--- src/rtl/fetch_unit.sv ---
// Front-end fetch stage: sequential PC generation, two-wide requests to a
// one-cycle-latency imem, and an in-order fetch queue feeding decode.
module fetch_unit #(
  parameter int unsigned FETCH_W     = 2,
  parameter int unsigned QUEUE_DEPTH = 8,
  parameter logic [31:0] RESET_PC    = 32'h0000_0000
) (
  input  logic                            clk,
  input  logic                            reset,
  output logic                            imem_req_valid,
  output logic [31:0]                     imem_req_addr,
  input  logic [FETCH_W-1:0][31:0]        imem_rdata,
  input  logic                            redirect_valid,
  input  logic [31:0]                     redirect_pc,
  input  logic                            decode_ready,
  output logic [FETCH_W-1:0]              instr_valid,
  output logic [FETCH_W-1:0][31:0]        instr,
  output logic [FETCH_W-1:0][31:0]        pc,
  output logic [$clog2(QUEUE_DEPTH):0]    fq_count
);

  localparam int unsigned PW = $clog2(QUEUE_DEPTH);
  localparam int unsigned CW = PW + 1;

  logic [31:0]   r_fetch_pc;
  logic [PW-1:0] r_head;
  logic [PW-1:0] r_tail;
  logic [CW-1:0] r_count;
  logic          r_vld_p1;
  logic [31:0]   r_req_addr_p1;
  logic [31:0]   r_instr_q [QUEUE_DEPTH];
  logic [31:0]   r_pc_q    [QUEUE_DEPTH];

  logic [CW:0]   w_need;
  logic          w_push;
  logic [CW-1:0] w_push_n;
  logic [CW-1:0] w_pop_n;
  logic          w_unused;

  function automatic logic [CW-1:0] lane_count(input logic [FETCH_W-1:0] v);
    logic [CW-1:0] n;
    n = '0;
    for (int i = 0; i < FETCH_W; i++) n = n + CW'(v[i]);
    return n;
  endfunction

  assign w_unused = ^redirect_pc[1:0];

  // Stage p0: issue. Space check uses registered occupancy plus the pair
  // already in flight, so a response can always be accepted unconditionally.
  always_comb begin
    w_need         = {1'b0, r_count} + (r_vld_p1 ? (CW+1)'(4) : (CW+1)'(2));
    imem_req_valid = !reset && !redirect_valid && (w_need <= (CW+1)'(QUEUE_DEPTH));
    imem_req_addr  = r_fetch_pc;
  end

  // Stage p1: response arrives; queue push and decode presentation.
  always_comb begin
    w_push   = r_vld_p1 && !redirect_valid && !reset;
    w_push_n = w_push ? CW'(2) : '0;
  end

  always_comb begin
    instr_valid = '0;
    instr       = '0;
    pc          = '0;
    for (int i = 0; i < FETCH_W; i++) begin
      instr_valid[i] = (r_count >= CW'(i + 1)) && !redirect_valid;
      instr[i]       = r_instr_q[r_head + PW'(i)];
      pc[i]          = r_pc_q[r_head + PW'(i)];
    end
  end

  always_comb begin
    w_pop_n = decode_ready ? lane_count(instr_valid) : '0;
  end

  assign fq_count = r_count;

  always_ff @(posedge clk) begin
    if (reset) begin
      r_fetch_pc <= RESET_PC;
      r_head     <= '0;
      r_tail     <= '0;
      r_count    <= '0;
      r_vld_p1   <= 1'b0;
    end else if (redirect_valid) begin
      r_fetch_pc <= {redirect_pc[31:2], 2'b00};
      r_head     <= '0;
      r_tail     <= '0;
      r_count    <= '0;
      r_vld_p1   <= 1'b0;
    end else begin
      if (imem_req_valid) r_fetch_pc <= r_fetch_pc + 32'd8;
      if (w_push) r_tail <= r_tail + PW'(2);
      r_head   <= r_head + PW'(w_pop_n);
      r_count  <= r_count + w_push_n - w_pop_n;
      r_vld_p1 <= imem_req_valid;
    end
  end

  always_ff @(posedge clk) begin
    if (imem_req_valid) r_req_addr_p1 <= r_fetch_pc;
    if (w_push) begin
      r_instr_q[r_tail]         <= imem_rdata[0];
      r_pc_q[r_tail]            <= r_req_addr_p1;
      r_instr_q[r_tail + PW'(1)] <= imem_rdata[1];
      r_pc_q[r_tail + PW'(1)]    <= r_req_addr_p1 + 32'd4;
    end
  end

endmodule

--- config.mk ---
export PLATFORM = ihp-sg13g2
export DESIGN_NAME = fetch_unit
export DESIGN_NICKNAME = d
export VERILOG_FILES = /design/src/rtl/fetch_unit.sv
export SDC_FILE = /design/constraint.sdc
export NUM_CORES = 1
export LEC_CHECK = 0
export BUFFER_PORTS_ARGS = -buffer_cell sg13g2_buf_2
export CORE_MARGIN = 20
export CORE_UTILIZATION = 49
export CTS_CLUSTER_DIAMETER = 120
export DETAILED_ROUTE_END_ITERATION = 10
export MAX_ROUTING_LAYER = Metal4
export PLACE_DENSITY_LB_ADDON = 0.25
export SYNTH_ARGS = -nofsm -noshare
export SYNTH_HDL_FRONTEND = slang
export SYNTH_SLANG_ARGS = --single-unit
--- constraint.sdc ---
create_clock -name clk -period 3.9 [get_ports clk]
set_input_delay 0.195 -clock clk [delete_from_list [all_inputs] [get_ports clk]]
set_output_delay 0.195 -clock clk [all_outputs]
set_load 0.01 [all_outputs]
==> run metrics, run 1 <==
Metal2 WL=around 54,000 um; DR vias/cell=a little over 6; CTS Buf Count=88; Leakage=around 3200 nW; die area=approximately 0.14 mm^2; Synth area leaders=dfrbpq_1 (51%), mux2_1 (25%), mux4_1 (8.8%); IO Pins=267; initial DRC count=between 900 and 1,000; Slew Viols, Final=0; first-pass GRT wire length=around 160,000 um; CTS resizes=0; Detail Placement HPWL=approximately 80,000 um; # rows=between 80 and 90; Final Cycle Share=0.719; H-tree Lvls=4; sequential cell area=around 0.028 mm^2; DRT Pass-1 Iters=5; Port-buffer cells=about 260; syn_area_per_cell=23.0 um^2; largest net degree at the start of global routing=17; fillers=approximately 5,300; CTS tree=built; pwr/cell area=around 240 mW/mm^2; Worst setup EP type=output pin; maximum vdd ir drop=roughly 4700 uV; Clock Pin Slew Worst Setup and Hold Paths=~0.020 ns; number of routed nets with antenna violations=0; TNS Setup=0 ns; nets=3,374; Mapped Cells=~2,300; Final Hold Violating Endpoints=0; initial core utilization=0.495; startpoint types=flip-flop; # setup viols final=0; DR vias=between 15,000 and 20,000; RSZ-0062 raised after global routing=no; max incr delay on CP=about 0.29 ns; max_slew headroom=0.655; status=complete, but fails checks; synth warn=1; failing checks=max-fanout violations; initial antenna violation count=0; crit path max fanout=8; worst slew pin tran=about 0.87 ns; CP Data Required Time=roughly 3.7 ns; worst path arrival time=between 2 and 3 ns; top cell type by total area after synthesis=dfrbpq_1; Total Wirelength=a little over 100,000 um; Seq/Total Area, Yosys=0.514; core area=approximately 0.11 mm^2; area of the multi-input gates=0.0240 mm^2; Die Wd=372 um; Critical Setup Path Class=flip-flop to output pin; Root Buffer=buf_16; Worst Skew=between 0.009 and 0.01 ns; CTS hold repair buffers=15; total congestion overflow=0; worst-path cell chain=buf_1 -> buf_1 -> buf_1 -> buf_1 -> buf_1 -> buf_1 -> mux2_1 -> mux4_1 -> buf_2; worst skew pair latency=0.34 ns; ANT cells=0; max-fanout violation count=1; gr usage total=0.131; Yosys top cell area share=0.514; Tmin final=~2.8 ns; share of cells above drive strength 1=0.113; max frequency=357 MHz; Top cell by count, worst path=buf_1; HP Class=input port to flip-flop; TAP cells=0; CP max stage cell=dfrbpq_1; synthesized area=around 0.054 mm^2; Core Util, Final=0.594; Num Clock Sinks=566; Seq cells post-synth=around 570; Placer Congestion=about 0.66; prevailing post-synth register cell=dfrbpq_1; Max clock buf depth=3; drt wl/cell=about 31 um; Metal3 Wirelength=46,100 um; DIE HEIGHT=between 300 and 400 um; vias in the first global route=~22,000; # DRC=0; Max-Cap Viols=0; synthesis-to-layout area growth=20.1%; post-synth cell types=36; Post-CTS Setup Inserts=0; WL Metal4=approximately 1800 um
==> worst max-delay path, delay by kind of cell (launching register included) <==
family,cells,cell delay (ns)
muxes,2,0.44
buffers and inverters,7,1.54
DFF,1,0.29
==> cells in the final DEF (no fill, tap or decap), types with 2 or more instances in the layout <==
cell and instances:
or3_1 5, inv_1 26, nor4_1 13, tiehi 566, xnor2_1 27, mux4_1 124, tielo 6, buf_1 242
nor2_1 31, and4_1 11, a221oi_1 2, dlygate4sd3_1 15, or4_1 2, nor4_2 6, nand2b_1 11, o21ai_1 183
a21oi_1 34, and2_1 6, nand3b_1 3, a21o_1 10, nand4_1 13, buf_16 97, nor2b_1 7, nand2_1 187
dfrbpq_1 566, or2_1 6, nand3_1 22, inv_2 2, a22oi_1 25, buf_2 262, and3_1 6, nor3_1 17
xor2_1 13, mux2_1 733
==> metrics by stage <==
stage | instances | area, um^2 | setup WS [ns] | total power, mW | hold WS, ns
CTS | 3282 | 64800 | 1.02 | 15.3 | 0.000163
global placement | 3169 | 60200 | 1.48 | 9.90 | 0.271
floorplan | 2913 | 58100 | 2.56 | 9.46 | 0.262
detailed placement | 3169 | 60200 | 1.42 | 9.94 | 0.276
global route | 3282 | 64800 | 0.856 | 15.7 | 0.00242
finish | 3282 | 64800 | 1.10 | 15.3 | 0.0734
==> path summary, 6_finish.rpt <==
path	from	to	cells past startpoint	slack, ns
setup / recovery	r_head[1]	instr[37]	9	1.10
hold / removal	imem_rdata[58]	r_instr_q[7][26]	2	0.07
setup reg to reg	r_req_addr_p1[4]	r_pc_q[3][24]	6	1.71
hold reg to reg	r_pc_q[5][15]	r_pc_q[5][15]	2	0.28
==> per-layer routing <==
layer   global-route usage  share of wire
Metal3               0.155           0.45
Metal4             0.00119          0.018
Metal2               0.229           0.53
Metal5                   -              0
==> layout make-up <==
| class | instances | area share |
|---|---|---|
| inverter | 27 | 0.00229 |
| timing repair buffer | 520 | 0.0677 |
| clock inverter | 1 | 0.000112 |
| clock buffer | 97 | 0.0679 |
| sequential | 566 | 0.428 |
| tie | 572 | 0.0640 |
| multi-input combinational | 1499 | 0.370 |
==> kinds of logic (layout without fill, tap and decap cells) <==
family | count (synthesis) | count (layout) | share of synthesized area
compound gates | 254 | 254 | 0.0444
xor+xnor | 40 | 40 | 0.0108
buf+inv | 276 | 645 | 0.0414
flops | 566 | 566 | 0.514
mux | 857 | 857 | 0.334
other cells | 2 | 572 | 0.000269
simple gates | 348 | 348 | 0.0559
==> power breakdown <==
part / total, mW / internal [mW] / switching (mW)
clock network: 5.39 / 3.61 / 1.78
logic: 1.28 / 0.718 / 0.563
registers: 8.61 / 8.41 / 0.200
total: 15.3 / 12.7 / 2.54
==> registers in the layout, summed over array words and instances, names as in the netlist <==
| register | cells |
|---|---|
| fq_count | 4 |
| imem_req_addr | 30 |
| r_head | 3 |
| r_instr_q | 256 |
| r_pc_q | 240 |
| r_req_addr_p1 | 30 |
| r_tail | 2 |
| r_vld_p1 | 1 |
==> cells in the mapped netlist, types with 3 or more instances <==
| master | n |
|---|---|
| mux4_1 | 124 |
| o21ai_1 | 183 |
| nand4_1 | 13 |
| nand3_1 | 22 |
| nor3_1 | 17 |
| xor2_1 | 13 |
| and4_1 | 11 |
| dfrbpq_1 | 566 |
| buf_8 | 4 |
| or2_1 | 6 |
| mux2_1 | 733 |
| buf_2 | 69 |
| nand2b_1 | 11 |
| a21oi_1 | 34 |
| nor4_2 | 6 |
| nor4_1 | 13 |
| inv_1 | 26 |
| nor2_1 | 31 |
| xnor2_1 | 27 |
| or3_1 | 5 |
| a21o_1 | 10 |
| nand2_1 | 187 |
| a22oi_1 | 25 |
| nor2b_1 | 7 |
| buf_4 | 12 |
| nand3b_1 | 3 |
| and3_1 | 6 |
| buf_1 | 164 |
| and2_1 | 6 |
Power figures use the tool's default switching activity.
==> inputs of run 2 (changes only) <==
==> constraint.sdc (replaced) <==
create_clock -name clk -period 2.37 [get_ports clk]
set_input_delay 0.1185 -clock clk [delete_from_list [all_inputs] [get_ports clk]]
set_output_delay 0.1185 -clock clk [all_outputs]
set_load 0.01 [all_outputs]
==> run 2 against run 1 <==
The flow still finishes with violations (max-fanout violations); worst setup slack worse by 0.84 ns; sequential share of layout area down 0.96 points; count of clock-buffer cells in the layout unchanged; register-to-register slack worse by 1.2 ns; sequential power up 65%; critical endpoint is now instr[53].
==> run metrics, run 2 (synthesis results as in run 1) <==
CTS resizes=0; CTS Buf Count=just under 90; Critical Setup Path Class=flip-flop to output pin; die area=0.138 mm^2; initial antenna violation count=0; largest net degree at the start of global routing=17; crit path max fanout=8; first-pass GRT wire length=~160,000 um; dpl cells=between 3,000 and 4,000; Root Buffer=buf_16; sequential cell area=0.0277 mm^2; Leakage=between 3000 and 4000 nW; top sig layer=Metal4; CTS tree=built; ANT cells=0; nets=approximately 3,500; Placer Congestion=roughly 0.66; max incr delay on CP=roughly 0.3 ns; max_slew headroom=0.732; DR vias=between 20,000 and 25,000; vias in the first global route=22,000; TNS Setup=0 ns; IO Pins=267; DRT Pass-1 Iters=5; Max-Cap Viols=0; Clock Pin Slew Worst Setup and Hold Paths=about 0.03 ns; gr usage total=0.131; Largest Register=r_instr_q; number of routed nets with antenna violations=0; Max clock buf depth=3; maximum vdd ir drop=6950 uV; synthesis-to-layout area growth=22.8%; Metal2 WL=approximately 55,000 um; fillers=roughly 5,200; area of the multi-input gates=0.0240 mm^2; # DRC=0; Total Wirelength=slightly above 100,000 um; TAP cells=0; initial core utilization=0.495; Slew Viols, Final=0; Die Wd=~370 um; max-fanout violation count=1; pre-CTS setup slack=roughly 0.52 ns; Num Clock Sinks=roughly 570; H-tree Lvls=4; startpoint types=flip-flop; Tmin final=~2.1 ns; worst-path cell chain=buf_8 -> buf_1 -> buf_1 -> buf_1 -> mux2_1 -> mux4_1 -> buf_2; Final Hold Violating Endpoints=0; Final Cycle Share=0.890; worst skew pair latency=roughly 0.34 ns; max reg flops=roughly 260; most frequent cells in the layout=mux2_1 (733), dfrbpq_1 (566), tiehi (566), buf_2 (279), buf_1 (243); # rows=87; HP Class=input port to flip-flop; R2R setup slack=about 0.55 ns; total congestion overflow=0; RSZ-0062 raised after global routing=no; Detail Placement HPWL=about 78,000 um; worst path arrival time=1.99 ns; # setup viols final=0; registers with the most flip-flops=r_instr_q (256), r_pc_q (240); max frequency=474 MHz; status=complete, but fails checks; Port-buffer cells=between 200 and 300; DIE HEIGHT=roughly 370 um; share of cells above drive strength 1=0.116; CP max stage cell=dfrbpq_1; pwr/cell area=between 300 and 400 mW/mm^2; core area=~0.11 mm^2; initial DRC count=between 700 and 800; Top cell by count, worst path=buf_1; final worst slack=roughly 0.26 ns; failing checks=max-fanout violations; DR vias/cell=5.97; post-route insts no fill=between 3,000 and 4,000; Worst Skew=0.0113 ns; drt wl/cell=between 30 and 40 um; CP Data Required Time=approximately 2.3 ns; worst slew pin tran=~0.67 ns; Worst setup EP type=output pin; Metal3 Wirelength=46,500 um; Buffers & Inverters on Critical Path=5; WL Metal4=~1100 um; most common cell after layout, fill and taps aside=mux2_1; cell class contributing the biggest share of worst-path delay=buffers and inverters
## run 2: cell type report
type / instances / area share
clock inverter: 1 / 0.000109
clock buffer: 97 / 0.0663
tie: 572 / 0.0626
inverter: 27 / 0.00224
timing repair buffer: 619 / 0.0886
multi-input combinational: 1499 / 0.362
sequential: 566 / 0.418
## run 2: tightest hold or removal path, cell delays in order
cell and delay (ns):
buf_2 0.06, a22oi_1 0.10, a21oi_1 0.07
## run 2: power by group
part	internal (mW)	switching [mW]
clock network	5.94	2.92
logic	1.25	0.944
registers	13.8	0.332
total	21.0	4.19
## run 2: path summary, 6_finish.rpt
path               startpoint                 to  cells after the start
max reg2reg  r_req_addr_p1[4]      r_pc_q[7][25]                      7
max                 r_head[1]          instr[53]                      7
min           redirect_pc[29]  imem_req_addr[29]                      3
min reg2reg     r_pc_q[3][25]      r_pc_q[3][25]                      2
## run 2: routing by layer
metal	global-route usage	vias up
Metal2	0.231	9406
Metal4	0.000183	0
Metal5	-	-
Metal3	0.156	206
Metal1	-	10600
## run 2: stage by stage
stage / total power, mW / area (um^2) / utilization / hold slack, ns
after floorplan: 15.6 / 58100 / - / 0.189
final: 25.2 / 66300 / 0.608 / 0.0575
after detailed placement: 16.4 / 60400 / 0.554 / 0.276
after CTS: 25.3 / 66300 / 0.608 / 0.00344
after global routing: 25.9 / 66300 / 0.608 / 0.0193
after global placement: 16.3 / 60400 / 0.554 / 0.270
## run 2: timing repair
| item | in CTS | in global routing |
|---|---|---|
| hold endpoints to repair | 282 | 1 |
| hold buffers | 90 | 1 |
| setup buffers | 0 | 0 |
==> inputs of run 3 (changes only) <==
--- a/config.mk
+++ b/config.mk
@@ -5,6 +5,7 @@
 export SDC_FILE = /design/constraint.sdc
 export NUM_CORES = 1
 export LEC_CHECK = 0
+export ABC_AREA = 1
 export BUFFER_PORTS_ARGS = -buffer_cell sg13g2_buf_2
 export CORE_MARGIN = 20
 export CORE_UTILIZATION = 49
==> run 3 against run 2 <==
The flow still finishes with violations (max-fanout violations); combinational power up 4%; final cell count up 31%; final area down 1.7%; sequential share of layout area up 0.75 points; sequential power about the same; total power up 0.60%; clock skew up 0.0033 ns; flip-flop and latch count unchanged; critical path depth up 11; die area down 3.8%; critical endpoint is now r_pc_q[5][31]; largest cell class unchanged; highest routed layer unchanged.
==> run metrics, run 3 <==
status=complete, but fails checks; failing checks=max-fanout violations; TAP cells=0; die area=between 0.1 and 0.15 mm^2; # DRC=0; HP Class=input port to flip-flop; syn_area_per_cell=15.8 um^2; fillers=5,313; Critical Setup Path Class=flip-flop to flip-flop; vias in the first global route=26,100; gr usage total=0.155; max_slew headroom=0.824; registers with the most flip-flops=r_instr_q (256), r_pc_q (240); max frequency=432 MHz; Mapped Cells=about 3,300; Root Buffer=buf_16; CP Data Required Time=2.58 ns; Seq/Total Area, Yosys=0.536; initial DRC count=1,594; prevailing post-synth register cell=dfrbpq_1; number of routed nets with antenna violations=0; most common cell after layout, fill and taps aside=tiehi; TNS Setup=0 ns; drt wl/cell=~27 um; worst skew pair latency=0.35 ns; Seq cells post-synth=roughly 570; RSZ-0062 raised after global routing=yes; Max-Cap Viols=0; top cell type by total area after synthesis=dfrbpq_1; Final Hold Violating Endpoints=0; crit path max fanout=5; # rows=85; Max clock buf depth=3; Port-buffer cells=258; Placer Congestion=between 0.6 and 0.7; largest net degree at the start of global routing=17; final worst slack=0.0540 ns; r2r worst-path depth=18; first-pass GRT wire length=between 150,000 and 200,000 um; Worst Skew=0.0146 ns; Clock Pin Slew Worst Setup and Hold Paths=about 0.020 ns; max reg flops=between 200 and 300; Total Wirelength=about 120,000 um; post-synth cell types=32; Hold Crit Start=imem_rdata[48]; nets=approximately 4,500; core area=approximately 0.10 mm^2; IO Pins=~270; Die Wd=between 300 and 400 um; # setup viols final=0; initial antenna violation count=0; hold depth=3; R2R setup slack=between 0.05 and 0.06 ns; most frequent cells in the layout=tiehi (566), dfrbpq_1 (563), nand2_1 (562), o21ai_1 (455), buf_1 (402); maximum vdd ir drop=11,500 uV; H-tree Lvls=4; pre-CTS setup slack=0.00238 ns; WHS=around 0.045 ns; startpoint types=flip-flop; synth warn=1; CTS tree=built; Hold Path End=r_instr_q[1][16]; placed cell area=a little under 0.06 mm^2; RR Endpoint=r_pc_q[5][31]; worst slew pin tran=0.441 ns; Tmin final=between 2 and 2.5 ns; sequential cell area=0.0277 mm^2; Detail Placement HPWL=~90,000 um; DIE HEIGHT=between 300 and 400 um; synthesis-to-layout area growth=26.0%; synthesized area=~0.052 mm^2; Final Cycle Share=0.977; DRT Pass-1 Iters=5; share of cells above drive strength 1=0.101; pwr/cell area=roughly 390 mW/mm^2; CTS Buf Count=just under 90; most frequent cell after synthesis=nand2_1; Leakage=about 2800 nW; Slew Viols, Final=0; Largest Register=r_instr_q; DR vias/cell=around 6.0; DR vias=26,500; initial core utilization=0.496; total congestion overflow=0; worst path arrival time=2.53 ns; Num Clock Sinks=about 570; fin area=0.0652 mm^2; ANT cells=0; Synth area leaders=dfrbpq_1 (54%), nand2_1 (8.1%), o21ai_1 (8.0%); Post-synth top cells=nand2_1 (574), dfrbpq_1 (566), o21ai_1 (455), buf_1 (290), a22oi_1 (282); Reg-to-Reg Start=r_req_addr_p1[3]; max-fanout violation count=1; area of the multi-input gates=roughly 0.021 mm^2; Yosys top cell area share=0.536; Worst setup EP type=flip-flop
run 3: changes by cell type after synthesis, moves of 178 or more:
cell	delta
a21oi_1	+204
mux2_1	-717
nand2_1	+387
a22oi_1	+257
o21ai_1	+272
inv_1	+178
run 3: how the worst max path moves through the flow:
stage                              to  slack [ns]              from
floorplan               r_pc_q[3][29]        0.02  r_req_addr_p1[2]
global placement        r_pc_q[5][29]        0.06  r_req_addr_p1[4]
detailed placement  imem_req_addr[30]       0.002  imem_req_addr[5]
CTS                 imem_req_addr[30]        0.02  imem_req_addr[5]
global route            r_pc_q[3][31]       -0.13  r_req_addr_p1[3]
finish                  r_pc_q[5][31]        0.05  r_req_addr_p1[3]
run 3: cell families after synthesis:
logic type,after synthesis,synth area share
compound gates,1170,0.234
flops,566,0.536
mux,16,0.00562
simple gates,986,0.151
other cells,2,0.000281
buf+inv,508,0.0661
xor+xnor,23,0.00646
run 3: power by group:
part,internal (mW),total [mW],switching (mW)
Clock,5.94,8.87,2.93
Sequential,13.8,14.2,0.379
Combinational,0.992,2.28,1.29
run 3: final cells by class:
type,instances,share of cell area
sequential,566,0.426
multi-input combinational,2195,0.316
timing repair buffer,791,0.109
clock buffer,97,0.0675
tie,572,0.0637
inverter,205,0.0173
clock inverter,1,0.000111
run 3: metrics by stage:
step | power, mW | std cells | utilization
global route | 26.1 | 4427 | 0.625
global placement | 16.5 | 4219 | 0.567
floorplan | 15.5 | 3841 | -
detailed placement | 16.5 | 4219 | 0.567
CTS | 25.4 | 4378 | 0.619
finish | 25.4 | 4427 | 0.625
run 3: timing repair:
item | in CTS | in global routing
hold endpoints to repair | 115 | 42
endpoints found under the setup margin | 14 | 56
setup buffers | 1 | 32
gates resized for setup | 3 | 37
pin swaps | 1 | 15
hold buffers | 60 | 17
run 3: worst max-delay path, stage by stage (launching register included):
cell and delay (ns):
dfrbpq_1 0.19, nand3_1 0.13, nor3_2 0.11, nand4_1 0.18, nor3_2 0.14, nand4_1 0.11, buf_2 0.13, nor3_2 0.10
nand4_1 0.18, nor3_2 0.16, nand4_1 0.12, buf_4 0.11, nor3_2 0.11, buf_8 0.11, nand3_1 0.07, nand2_1 0.06
nand2_2 0.09, nand2_1 0.05, nand2_1 0.05
run 3: per-layer routing:
metal,vias up,GRT usage,wire length [um]
Metal1,13600,-,-
Metal2,12100,0.265,58900
Metal3,760,0.191,55400
Metal4,0,0.00146,4460
Metal5,-,-,0
